File: config.mk
export PLATFORM = asap7
export DESIGN_NAME = i2c_reg_slave
export DESIGN_NICKNAME = d
export VERILOG_FILES = /design/src/rtl/i2c_reg_pkg.sv /design/src/rtl/i2c_bus_sync.sv /design/src/rtl/i2c_reg_slave.sv
export SDC_FILE = /design/constraint.sdc
export NUM_CORES = 1
export LEC_CHECK = 0
export BUFFER_PORTS_ARGS = -buffer_cell BUFx2_ASAP7_75t_R
export CAP_MARGIN = 20
export CORE_ASPECT_RATIO = 2
export CORE_MARGIN = 1
export CORE_UTILIZATION = 54
export CORNER = BC
export CTS_CLUSTER_DIAMETER = 20
export DETAILED_ROUTE_END_ITERATION = 10
export PLACE_DENSITY = 0.84
export SLEW_MARGIN = 5
export SYNTH_ARGS = -nofsm -noshare
export SYNTH_HDL_FRONTEND = slang
export SYNTH_SLANG_ARGS = --single-unit
File: constraint.sdc
# times in ps, capacitances in fF
create_clock -name clk -period 250 [get_ports clk]
set_clock_uncertainty 5 [all_clocks]
set_input_delay 12.5 -clock clk [delete_from_list [all_inputs] [get_ports clk]]
set_output_delay 12.5 -clock clk [all_outputs]
set_load 2 [all_outputs]
File: src/rtl/i2c_reg_pkg.sv
// rtl/i2c_reg_pkg.sv - shared types and constants for the I2C register target
//
// Purpose: state encoding of the target FSM, default 7-bit bus address and
// the bus-level ACK/NACK values seen on SDA.
package i2c_reg_pkg;

    typedef enum logic [3:0] {
        IDLE, DEV, DEV_ACK, AHI, AHI_ACK, ALO, ALO_ACK, WHI, WHI_ACK,
        WLO, WLO_ACK, RHI, RHI_MACK, RLO, RLO_MACK, WAIT_STOP
    } state_t;

    // 0x78 = write byte, 0x79 = read byte
    localparam logic [6:0] DEFAULT_DEV_ADDR = 7'h3C;

    localparam logic ACK  = 1'b0;
    localparam logic NACK = 1'b1;

endpackage

File: src/rtl/i2c_bus_sync.sv
// rtl/i2c_bus_sync.sv - SCL/SDA synchronizers and bus event detection
//
// Purpose: brings scl_i/sda_i into the clk domain and produces one-clk event
// pulses. All outputs are registered, so pin-to-pulse latency is
// SYNC_STAGES+1 clk. sda_val is the SDA level aligned with the pulses.
// Ports:
//   clk, rst_n          system clock, asynchronous active-low reset
//   scl_i, sda_i        raw bus pins
//   scl_rise, scl_fall  one-clk SCL edge pulses
//   start_det, stop_det one-clk START / STOP pulses
//   sda_val             synchronized SDA, aligned with the pulses
module i2c_bus_sync #(
    parameter int SYNC_STAGES = 2
) (
    input  logic clk,
    input  logic rst_n,
    input  logic scl_i,
    input  logic sda_i,
    output logic scl_rise,
    output logic scl_fall,
    output logic start_det,
    output logic stop_det,
    output logic sda_val
);

    logic [SYNC_STAGES-1:0] scl_sync;
    logic [SYNC_STAGES-1:0] sda_sync;
    logic                   scl_s, sda_s;
    logic                   scl_d, sda_d;

    assign scl_s = scl_sync[SYNC_STAGES-1];
    assign sda_s = sda_sync[SYNC_STAGES-1];

    // Flops reset to the idle-bus level so no event fires out of reset.
    always_ff @(posedge clk or negedge rst_n) begin
        if (!rst_n) begin
            scl_sync  <= '1;
            sda_sync  <= '1;
            scl_d     <= 1'b1;
            sda_d     <= 1'b1;
            scl_rise  <= 1'b0;
            scl_fall  <= 1'b0;
            start_det <= 1'b0;
            stop_det  <= 1'b0;
            sda_val   <= 1'b1;
        end else begin
            scl_sync  <= {scl_sync[SYNC_STAGES-2:0], scl_i};
            sda_sync  <= {sda_sync[SYNC_STAGES-2:0], sda_i};
            scl_d     <= scl_s;
            sda_d     <= sda_s;
            scl_rise  <= scl_s & ~scl_d;
            scl_fall  <= ~scl_s & scl_d;
            start_det <= scl_s & scl_d & sda_d & ~sda_s;
            stop_det  <= scl_s & scl_d & ~sda_d & sda_s;
            sda_val   <= sda_s;
        end
    end

endmodule

File: src/rtl/i2c_reg_slave.sv
// rtl/i2c_reg_slave.sv - I2C target for 16-bit address / 16-bit data registers
//
// Purpose: decodes I2C register transactions (dev byte, addr hi/lo, data
// hi/lo words with auto-increment) into a simple register-file port.
// Ports:
//   clk, rst_n      system clock, asynchronous active-low reset
//   scl_i, sda_i    bus inputs (no clock stretching)
//   sda_oe          1 = pull SDA low (open drain)
//   reg_addr        register pointer
//   reg_wdata       write data, valid with reg_we
//   reg_we, reg_re  one-clk write / read strobes
//   reg_rdata       read data, sampled 2 clk after reg_re
//   busy            addressed transaction in progress
module i2c_reg_slave
    import i2c_reg_pkg::*;
#(
    parameter logic [6:0] DEV_ADDR    = DEFAULT_DEV_ADDR,
    parameter int         SYNC_STAGES = 2
) (
    input  logic        clk,
    input  logic        rst_n,
    input  logic        scl_i,
    input  logic        sda_i,
    output logic        sda_oe,
    output logic [15:0] reg_addr,
    output logic [15:0] reg_wdata,
    output logic        reg_we,
    output logic        reg_re,
    input  logic [15:0] reg_rdata,
    output logic        busy
);

    logic scl_rise, scl_fall, start_det, stop_det, sda_val;

    i2c_bus_sync #(.SYNC_STAGES(SYNC_STAGES)) u_sync (
        .clk       (clk),
        .rst_n     (rst_n),
        .scl_i     (scl_i),
        .sda_i     (sda_i),
        .scl_rise  (scl_rise),
        .scl_fall  (scl_fall),
        .start_det (start_det),
        .stop_det  (stop_det),
        .sda_val   (sda_val)
    );

    state_t      state, state_nxt;
    logic [3:0]  cnt, cnt_nxt;
    logic [7:0]  rx, rx_nxt;
    logic [7:0]  addr_hi, addr_hi_nxt;
    logic [7:0]  wd_hi, wd_hi_nxt;
    logic [15:0] tx, tx_nxt;
    logic        mack, mack_nxt;
    logic        re_d1;
    logic        sda_oe_nxt, busy_nxt, reg_we_nxt, reg_re_nxt;
    logic [15:0] reg_addr_nxt, reg_wdata_nxt;
    logic        byte_done, dev_match;

    assign byte_done = (cnt == 4'd8);
    assign dev_match = (rx[7:1] == DEV_ADDR);

    // State and datapath registers
    always_ff @(posedge clk or negedge rst_n) begin
        if (!rst_n) begin
            state     <= IDLE;
            cnt       <= '0;
            rx        <= '0;
            addr_hi   <= '0;
            wd_hi     <= '0;
            tx        <= '0;
            mack      <= NACK;
            re_d1     <= 1'b0;
            sda_oe    <= 1'b0;
            busy      <= 1'b0;
            reg_addr  <= '0;
            reg_wdata <= '0;
            reg_we    <= 1'b0;
            reg_re    <= 1'b0;
        end else begin
            state     <= state_nxt;
            cnt       <= cnt_nxt;
            rx        <= rx_nxt;
            addr_hi   <= addr_hi_nxt;
            wd_hi     <= wd_hi_nxt;
            tx        <= tx_nxt;
            mack      <= mack_nxt;
            re_d1     <= reg_re;
            sda_oe    <= sda_oe_nxt;
            busy      <= busy_nxt;
            reg_addr  <= reg_addr_nxt;
            reg_wdata <= reg_wdata_nxt;
            reg_we    <= reg_we_nxt;
            reg_re    <= reg_re_nxt;
        end
    end

    // Next state: byte/ACK boundaries are all taken on SCL falls.
    always_comb begin
        state_nxt = state;
        if (start_det) begin
            state_nxt = DEV;
        end else if (stop_det) begin
            state_nxt = IDLE;
        end else if (scl_fall) begin
            case (state)
                DEV:      if (byte_done) state_nxt = dev_match ? DEV_ACK : WAIT_STOP;
                DEV_ACK:  state_nxt = rx[0] ? RHI : AHI;
                AHI:      if (byte_done) state_nxt = AHI_ACK;
                AHI_ACK:  state_nxt = ALO;
                ALO:      if (byte_done) state_nxt = ALO_ACK;
                ALO_ACK:  state_nxt = WHI;
                WHI:      if (byte_done) state_nxt = WHI_ACK;
                WHI_ACK:  state_nxt = WLO;
                WLO:      if (byte_done) state_nxt = WLO_ACK;
                WLO_ACK:  state_nxt = WHI;
                RHI:      if (byte_done) state_nxt = RHI_MACK;
                RHI_MACK: state_nxt = (mack == ACK) ? RLO : WAIT_STOP;
                RLO:      if (byte_done) state_nxt = RLO_MACK;
                RLO_MACK: state_nxt = (mack == ACK) ? RHI : WAIT_STOP;
                default:  state_nxt = state;
            endcase
        end
    end

    // Outputs and datapath next values
    always_comb begin
        cnt_nxt       = cnt;
        rx_nxt        = rx;
        addr_hi_nxt   = addr_hi;
        wd_hi_nxt     = wd_hi;
        tx_nxt        = tx;
        mack_nxt      = mack;
        sda_oe_nxt    = sda_oe;
        busy_nxt      = busy;
        reg_addr_nxt  = reg_addr;
        reg_wdata_nxt = reg_wdata;
        reg_we_nxt    = 1'b0;
        reg_re_nxt    = 1'b0;
        if (start_det) begin
            cnt_nxt    = '0;
            sda_oe_nxt = 1'b0;
        end else if (stop_det) begin
            cnt_nxt    = '0;
            sda_oe_nxt = 1'b0;
            busy_nxt   = 1'b0;
        end else begin
            if (re_d1)
                tx_nxt = reg_rdata;
            if (scl_rise) begin
                case (state)
                    DEV, AHI, ALO, WHI, WLO: begin
                        rx_nxt  = {rx[6:0], sda_val};
                        cnt_nxt = cnt + 4'd1;
                        if (state == WLO && cnt == 4'd7) begin
                            reg_wdata_nxt = {wd_hi, rx[6:0], sda_val};
                            reg_we_nxt    = 1'b1;
                        end
                    end
                    RHI, RLO: cnt_nxt = cnt + 4'd1;
                    RHI_MACK: mack_nxt = sda_val;
                    // Fetch the next word on the master's ACK rise so the
                    // data is in tx before the fall that must drive bit 15.
                    RLO_MACK: begin
                        mack_nxt     = sda_val;
                        reg_addr_nxt = reg_addr + 16'd1;
                        reg_re_nxt   = (sda_val == ACK);
                    end
                    default: ;
                endcase
            end
            if (scl_fall) begin
                case (state)
                    DEV: if (byte_done) begin
                        cnt_nxt    = '0;
                        sda_oe_nxt = dev_match;
                        busy_nxt   = dev_match;
                        reg_re_nxt = dev_match & rx[0];
                    end
                    AHI: if (byte_done) begin
                        cnt_nxt     = '0;
                        sda_oe_nxt  = 1'b1;
                        addr_hi_nxt = rx;
                    end
                    ALO: if (byte_done) begin
                        cnt_nxt      = '0;
                        sda_oe_nxt   = 1'b1;
                        reg_addr_nxt = {addr_hi, rx};
                    end
                    WHI: if (byte_done) begin
                        cnt_nxt    = '0;
                        sda_oe_nxt = 1'b1;
                        wd_hi_nxt  = rx;
                    end
                    WLO: if (byte_done) begin
                        cnt_nxt    = '0;
                        sda_oe_nxt = 1'b1;
                    end
                    // rx still holds the dev byte here, so rx[0] is R/W.
                    DEV_ACK: begin
                        if (rx[0]) begin
                            sda_oe_nxt = ~tx[15];
                            tx_nxt     = {tx[14:0], 1'b0};
                        end else begin
                            sda_oe_nxt = 1'b0;
                        end
                    end
                    AHI_ACK, ALO_ACK, WHI_ACK: sda_oe_nxt = 1'b0;
                    WLO_ACK: begin
                        sda_oe_nxt   = 1'b0;
                        reg_addr_nxt = reg_addr + 16'd1;
                    end
                    RHI, RLO: begin
                        if (byte_done) begin
                            cnt_nxt    = '0;
                            sda_oe_nxt = 1'b0;
                        end else begin
                            sda_oe_nxt = ~tx[15];
                            tx_nxt     = {tx[14:0], 1'b0};
                        end
                    end
                    RHI_MACK, RLO_MACK: begin
                        if (mack == ACK) begin
                            sda_oe_nxt = ~tx[15];
                            tx_nxt     = {tx[14:0], 1'b0};
                        end else begin
                            sda_oe_nxt = 1'b0;
                            busy_nxt   = 1'b0;
                        end
                    end
                    default: ;
                endcase
            end
        end
    end

endmodule
=== After elaboration in Yosys (flattened, before gate mapping) ===
Index checks and enable logic that the tools add are counted.

* Logic and storage cells: 146
* Bits of input ports: 20
* Output and inout bits: 36
* Register bits after elaboration: 96

* Reduce and logical (&&, ||, !) cells: 22
* Equal/unequal tests: 27
* Add/sub/neg operators: 2
* Mux-type cells: 58
* Bitwise operators: 15

{| class="wikitable"
|+ Operator list
! operator !! count
|-
| 16-bit 2-to-1 mux || 9
|-
| 4-bit 2-to-1 mux || 19
|-
| 4-bit one-hot mux with 13 select lines || 1
|-
| 16-bit one-hot mux with 3 select lines || 1
|-
| 4-bit == test (second input constant) || 8
|-
| 16-bit one-hot mux with 2 select lines || 1
|-
| 4-bit by 2-bit != test with 1-bit output (second input constant) || 7
|-
| 1-bit 2-to-1 mux || 23
|-
| 4-bit by 3-bit == test with 1-bit output (second input constant) || 5
|-
| 5-bit AND reduction || 4
|-
| 16-bit by 1-bit adder with 16-bit output (second input constant) || 1
|-
| 15-bit nonzero test || 1
|-
| 4-bit AND reduction || 3
|-
| 9-bit AND reduction || 1
|-
| 1-bit AND || 8
|-
| 4-bit by 2-bit == test with 1-bit output (second input constant) || 2
|-
| 8-bit nonzero test || 1
|-
| 4-bit OR reduction || 2
|-
| 7-bit by 6-bit == test with 1-bit output (second input constant) || 1
|-
| 1-bit inverter || 7
|-
| 7-bit OR reduction || 1
|-
| 1-bit one-hot mux with 6 select lines || 1
|-
| 3-bit nonzero test || 2
|-
| 2-bit OR reduction || 3
|-
| 12 further kinds || 12
|}

=== Longest topological paths before layout ===
* Depth after elaboration: 9
* Mapped depth: 9
* Mapped depth without buffers: 6

=== By module ===
Synthesis repeated with hierarchy kept, for this count alone.

* Cells, all modules: 596
* Area, all modules: 82.785 sq um

{| class="wikitable"
|+ Modules (own cells, without submodules)
! module !! times used !! area an instance (sq um) !! sequential area each (sq um) !! cells an instance
|-
| i2c_reg_slave || 1 || 78.047 || 32.601 || 571
|-
| i2c_bus_sync || 1 || 4.738 || 3.791 || 25
|}

=== Worst setup path after synthesis ===
No wires, ideal clock.

* Kind: register to register
* From: reg state[1]
* To: reg reg_wdata[13]
* Data arrival time: 233.5 ps
* Path buffers: 3
* Required time: 230.3 ps
* Stages on the path, launching flop included: 10
* Clock period less this slack: 253.2 ps
* Setup time: 14.7 ps
* Path slack: -3.2 ps
* Cell sequence: DFFASRHQNx1 -> BUFx3 -> AND2x2 -> NOR2x1 -> OR2x2 -> BUFx2 -> NOR2x2 -> BUFx2 -> NAND2x1 -> OA21x2

* Longest elaborated chain between the ends: 3
* Elaborated cells on any way between the ends: 8
* Those cells by class: eq/ne (5); reduce/logical (3)

{| class="wikitable"
|+ Ends and longest elaborated chain
! what !! RTL line !! RTL
|-
| from (decl) || i2c_reg_slave.sv:47 || <nowiki>state_t state, state_nxt;</nowiki>
|-
| from (signal assigned) || i2c_reg_slave.sv:80 || <nowiki>state <= state_nxt;</nowiki>
|-
| 4-bit == test (tied with other cells) || i2c_reg_slave.sv:150, i2c_reg_slave.sv:154 ||
|-
| 5-bit OR reduction or 1-bit logical AND (tied branches) || i2c_reg_slave.sv:150, i2c_reg_slave.sv:154 ||
|-
| 5-bit AND reduction (no line) * || - ||
|-
| to (signal assigned) || i2c_reg_slave.sv:91 || <nowiki>reg_wdata <= reg_wdata_nxt;</nowiki>
|-
| to (decl) || i2c_reg_slave.sv:26 || <nowiki>output logic [15:0] reg_wdata,</nowiki>
|}

Mark *: on every way between the ends. The rest lies on a longest branch, timed or not.
A chain may end at the register's enable or synchronous reset.

=== Worst setup path in the final report ===
* From: reg state[3]
* To: reg reg_addr[11]

* Longest elaborated chain between the ends: 6
* Elaborated cells on any way between the ends: 8
* Those cells by class: eq/ne (3); mux (5)

{| class="wikitable"
|+ Ends and longest elaborated chain
! what !! RTL line !! RTL
|-
| 4-bit == test || i2c_reg_slave.sv:150 || <nowiki>case (state)</nowiki>
|-
| 16-bit 2-to-1 mux || i2c_reg_slave.sv:150 ||
|-
| 16-bit 2-to-1 mux || i2c_reg_slave.sv:149 || <nowiki>if (scl_rise) begin</nowiki>
|-
| 16-bit 2-to-1 mux || i2c_reg_slave.sv:184 || <nowiki>ALO: if (byte_done) begin</nowiki>
|-
| 16-bit one-hot mux with 2 select lines || i2c_reg_slave.sv:172 || <nowiki>case (state)</nowiki>
|-
| 16-bit 2-to-1 mux * || i2c_reg_slave.sv:171 || <nowiki>if (scl_fall) begin</nowiki>
|-
| to (signal assigned) || i2c_reg_slave.sv:90 || <nowiki>reg_addr <= reg_addr_nxt;</nowiki>
|-
| to (decl) || i2c_reg_slave.sv:25 || <nowiki>output logic [15:0] reg_addr,</nowiki>
|}

Marked as above.

==> impl_results.md <==
* CORE AREA at 150 um2
* Max-slew violation count at 0
* Detailed Route WL at 1.87 mm
* Final setup margin at 5.41 ps
* Final setup viols at 0
* Fraction of registers with async set/reset at 1.00
* Min Tclk post-route at 245 ps
* Routed len/inst at 1.99 um
* 1st-pass router iterations at 5
* Final period util at 0.978
* Sequential area share after synthesis at 0.440
* Total GRT Usage at 0.111
* Post-synthesis area per instance at 0.139 um2
* Crit-path slowest cell: DFFASRHQNx1
* Nets at 826
* Largest net degree at the start of global routing at 33
* Die W at 10.8 um
* First-pass GRT wire length at 2.98 mm
* Die Area at 210 um2
* Via count at 6507
* CTS root buffer: BUFx4
* Cell Area, Synth at 82.7 um2
* CTS Buf Count at 9
* Rel. slew slack at 0.730
* Slowest stage delay, CP at 64 ps
* Top cells by area in the synthesized netlist: DFFASRHQNx1 (44%), NAND2x1 (5.3%), OA21x2 (5.1%)
* Final Util at 0.670
* TritonCTS clock tree: done
* Buffers on Ports at 55
* Clock share of power at 0.182
* Cell accounting for the most synthesized area: DFFASRHQNx1
* Unrepaired setup endpoints after global routing: false
* Most frequent cell after synthesis: DFFASRHQNx1
* CP top delay family: simple AND/OR/NAND/NOR gates
* Yosys cell types at 37
* Starting density of the core at 0.551
* Vias in the first global route at 6289
* Startpoint types: flip-flop
* Congestion Overflow GR at 0
* Seq pwr share at 0.335
* Post-detail-place hpwl at 1.39 mm
* Power Density at 17900 nW/um2
* Yosys reg bits at 96
* WP buf/inv at 1
* Max clock buf depth at 2
* Most common flop cell mapped by yosys: DFFASRHQNx1
* Post-synth top cells: DFFASRHQNx1 (96), INVx1 (78), NAND2x1 (50)
* Routability cong. at 0.583
* Hold Fails Final Rpt at 0
* Fmax at 4.09 GHz
* Gate Count Post-Synth at 597
* Hold crit path type: input port to flip-flop
* Fill cells at 761
* Ports at 56
* CP Class: flip-flop to flip-flop
* Worst Tran Pin Value at 86.3 ps
* Worst hold margin at 0.657 ps
* Proportion of layout cells with a drive suffix above 1 at 0.350
* Status: complete, no violations
* Synth top area share at 0.440
* Area growth, synth to finish at 21.7%
* VDD IR-drop max at 0.00572 V
* DRC at 0
* Detailed router's first-iteration violation count at 144
* Combinational Power Share at 0.483
* Clock sink count at 96
* Setup slack at placement at 12.0 ps
* Total negative slack at 0 ps
* Reg clk slew, reported paths at 24 ps
* Synth Warn # at 1
* Sw Ratio at 0.426
* ANT nets after route at 0
* Antenna Cells at 0
* Crit path arrival time at 278 ps
* CP cell instances: OR3x1 > OR3x1 > BUFx3 > OR3x1 > XNOR2x2 > AO22x1 > AO21x1
* Die Y at 19.5 um
* Switch Pwr at 768 uW
* CP required at 283 ps
* MaxCap Viol Count at 0
* Worst-skew pair later-pin latency at 52 ps
* Drt via density at 6.93
* Most numerous cell on the critical path: OR3x1
* CTS H-Tree Depth at 3
* P_int at 1040 uW
* Crit path max fanout at 14
* Worst Setup End Kind: flip-flop
* Leak Pwr at 0.0533 uW
* Num rows at 64
==> final cells by class <==
class,instances,area (um2),area share
tie cells,96,4.20,0.0417
clock inverters,6,0.802,0.00796
repair buffers,144,11.4,0.114
inverters,78,3.41,0.0339
multi-input cells,381,39.7,0.395
flip-flops and latches,96,36.4,0.361
well taps,128,3.73,0.0371
clock buffers,10,0.991,0.00985
==> through the flow <==
stage / cell area (um2) / total power, uW / instances
floorplan: 86.9 / 1290 / 692
global placement: 95.4 / 1440 / 875
detailed placement: 95.4 / 1460 / 875
CTS: 100 / 1790 / 935
global route: 101 / 1850 / 939
finish: 101 / 1800 / 939
==> sequential cells by signal, indices dropped and copies added, names as in the netlist <==
| signal | cells |
|---|---|
| sda_oe | 1 |
| u_sync.sda_sync | 2 |
| addr_hi | 8 |
| u_sync.scl_d | 1 |
| reg_addr | 16 |
| mack | 1 |
| state | 4 |
| rx | 8 |
| u_sync.scl_fall | 1 |
| u_sync.stop_det | 1 |
| reg_we | 1 |
| u_sync.sda_d | 1 |
| busy | 1 |
| re_d1 | 1 |
| u_sync.scl_rise | 1 |
| wd_hi | 8 |
| reg_re | 1 |
| tx | 16 |
| u_sync.start_det | 1 |
| cnt | 4 |
| reg_wdata | 16 |
| u_sync.scl_sync | 2 |
==> worst reg2reg max path, delay by kind of cell, from the launching register on <==
kind,cells,stage delay (ps)
buf+inv,1,28
compound gates,2,27
flops,1,64
simple gates,3,87
xor+xnor,1,22
==> cell families after synthesis <==
group,Yosys count,share of synthesized area
and+or+nand+nor,202,0.222
DFF,96,0.440
buffers and inverters,119,0.0795
other,1,0.000529
xor gates and xnor gates,16,0.0312
AOI/OAI and AO/OA,163,0.227
==> layout by cell type (no fill, tap or decap), drive strengths merged, types with 11 or more instances in the layout <==
cell type / synthesis / layout
BUF: 41 / 154
DFFASRHQN: 96 / 96
TIEHI: 1 / 96
INV: 78 / 83
NAND2: 50 / 50
AO21: 42 / 42
OA21: 41 / 41
AND2: 40 / 40
AND3: 31 / 31
OR3: 30 / 30
AO221: 21 / 21
NOR2: 18 / 18
AOI21: 15 / 15
XNOR2: 14 / 14
OR4: 11 / 11
==> routing by layer <==
layer  global-route usage  vias to the layer above  wire [um]  share of wire
M1                      -                     2377          -              -
M2                  0.203                     3582        540           0.29
M3                  0.265                      461       1090           0.58
M4                 0.0240                       87        161          0.086
M5                 0.0400                        0         80          0.043
M6                      0                        0          0              0
M7                      0                        -          0              0
==> power by group through the flow <==
stage          Combinational [uW]  Clock [uW]  Sequential [uW]
6_report                      872         329              605
2_1_floorplan                 693           0              596
3_3_place_gp                  828           0              614
5_1_grt                       898         344              610
4_1_cts                       858         331              604
3_5_place_dp                  839           0              618
==> worst paths after layout <==
kind	slack [ps]	from	to	depth (start not counted)
max in group asynchronous	183	rst_n	u_sync.stop_det	5
worst min-delay path	0.7	reg_rdata[1]	tx[1]	5
worst max-delay path	5	state[3]	reg_addr[11]	7
min in group asynchronous	4	rst_n	u_sync.scl_d	4
worst max register to register	5	state[3]	reg_addr[11]	7
worst min register to register	21	u_sync.scl_sync[0]	u_sync.scl_sync[1]	1
==> repair_timing <==
| action | 4_1_cts | 5_1_grt |
|---|---|---|
| endpoints found under the hold margin | 44 | 4 |
| setup endpoints to repair | 0 | 1 |
| hold buffers | 44 | 4 |
| setup buffers | 0 | 0 |
| resized for setup | 0 | 1 |
No activity file was read; power rests on OpenSTA's default activity.
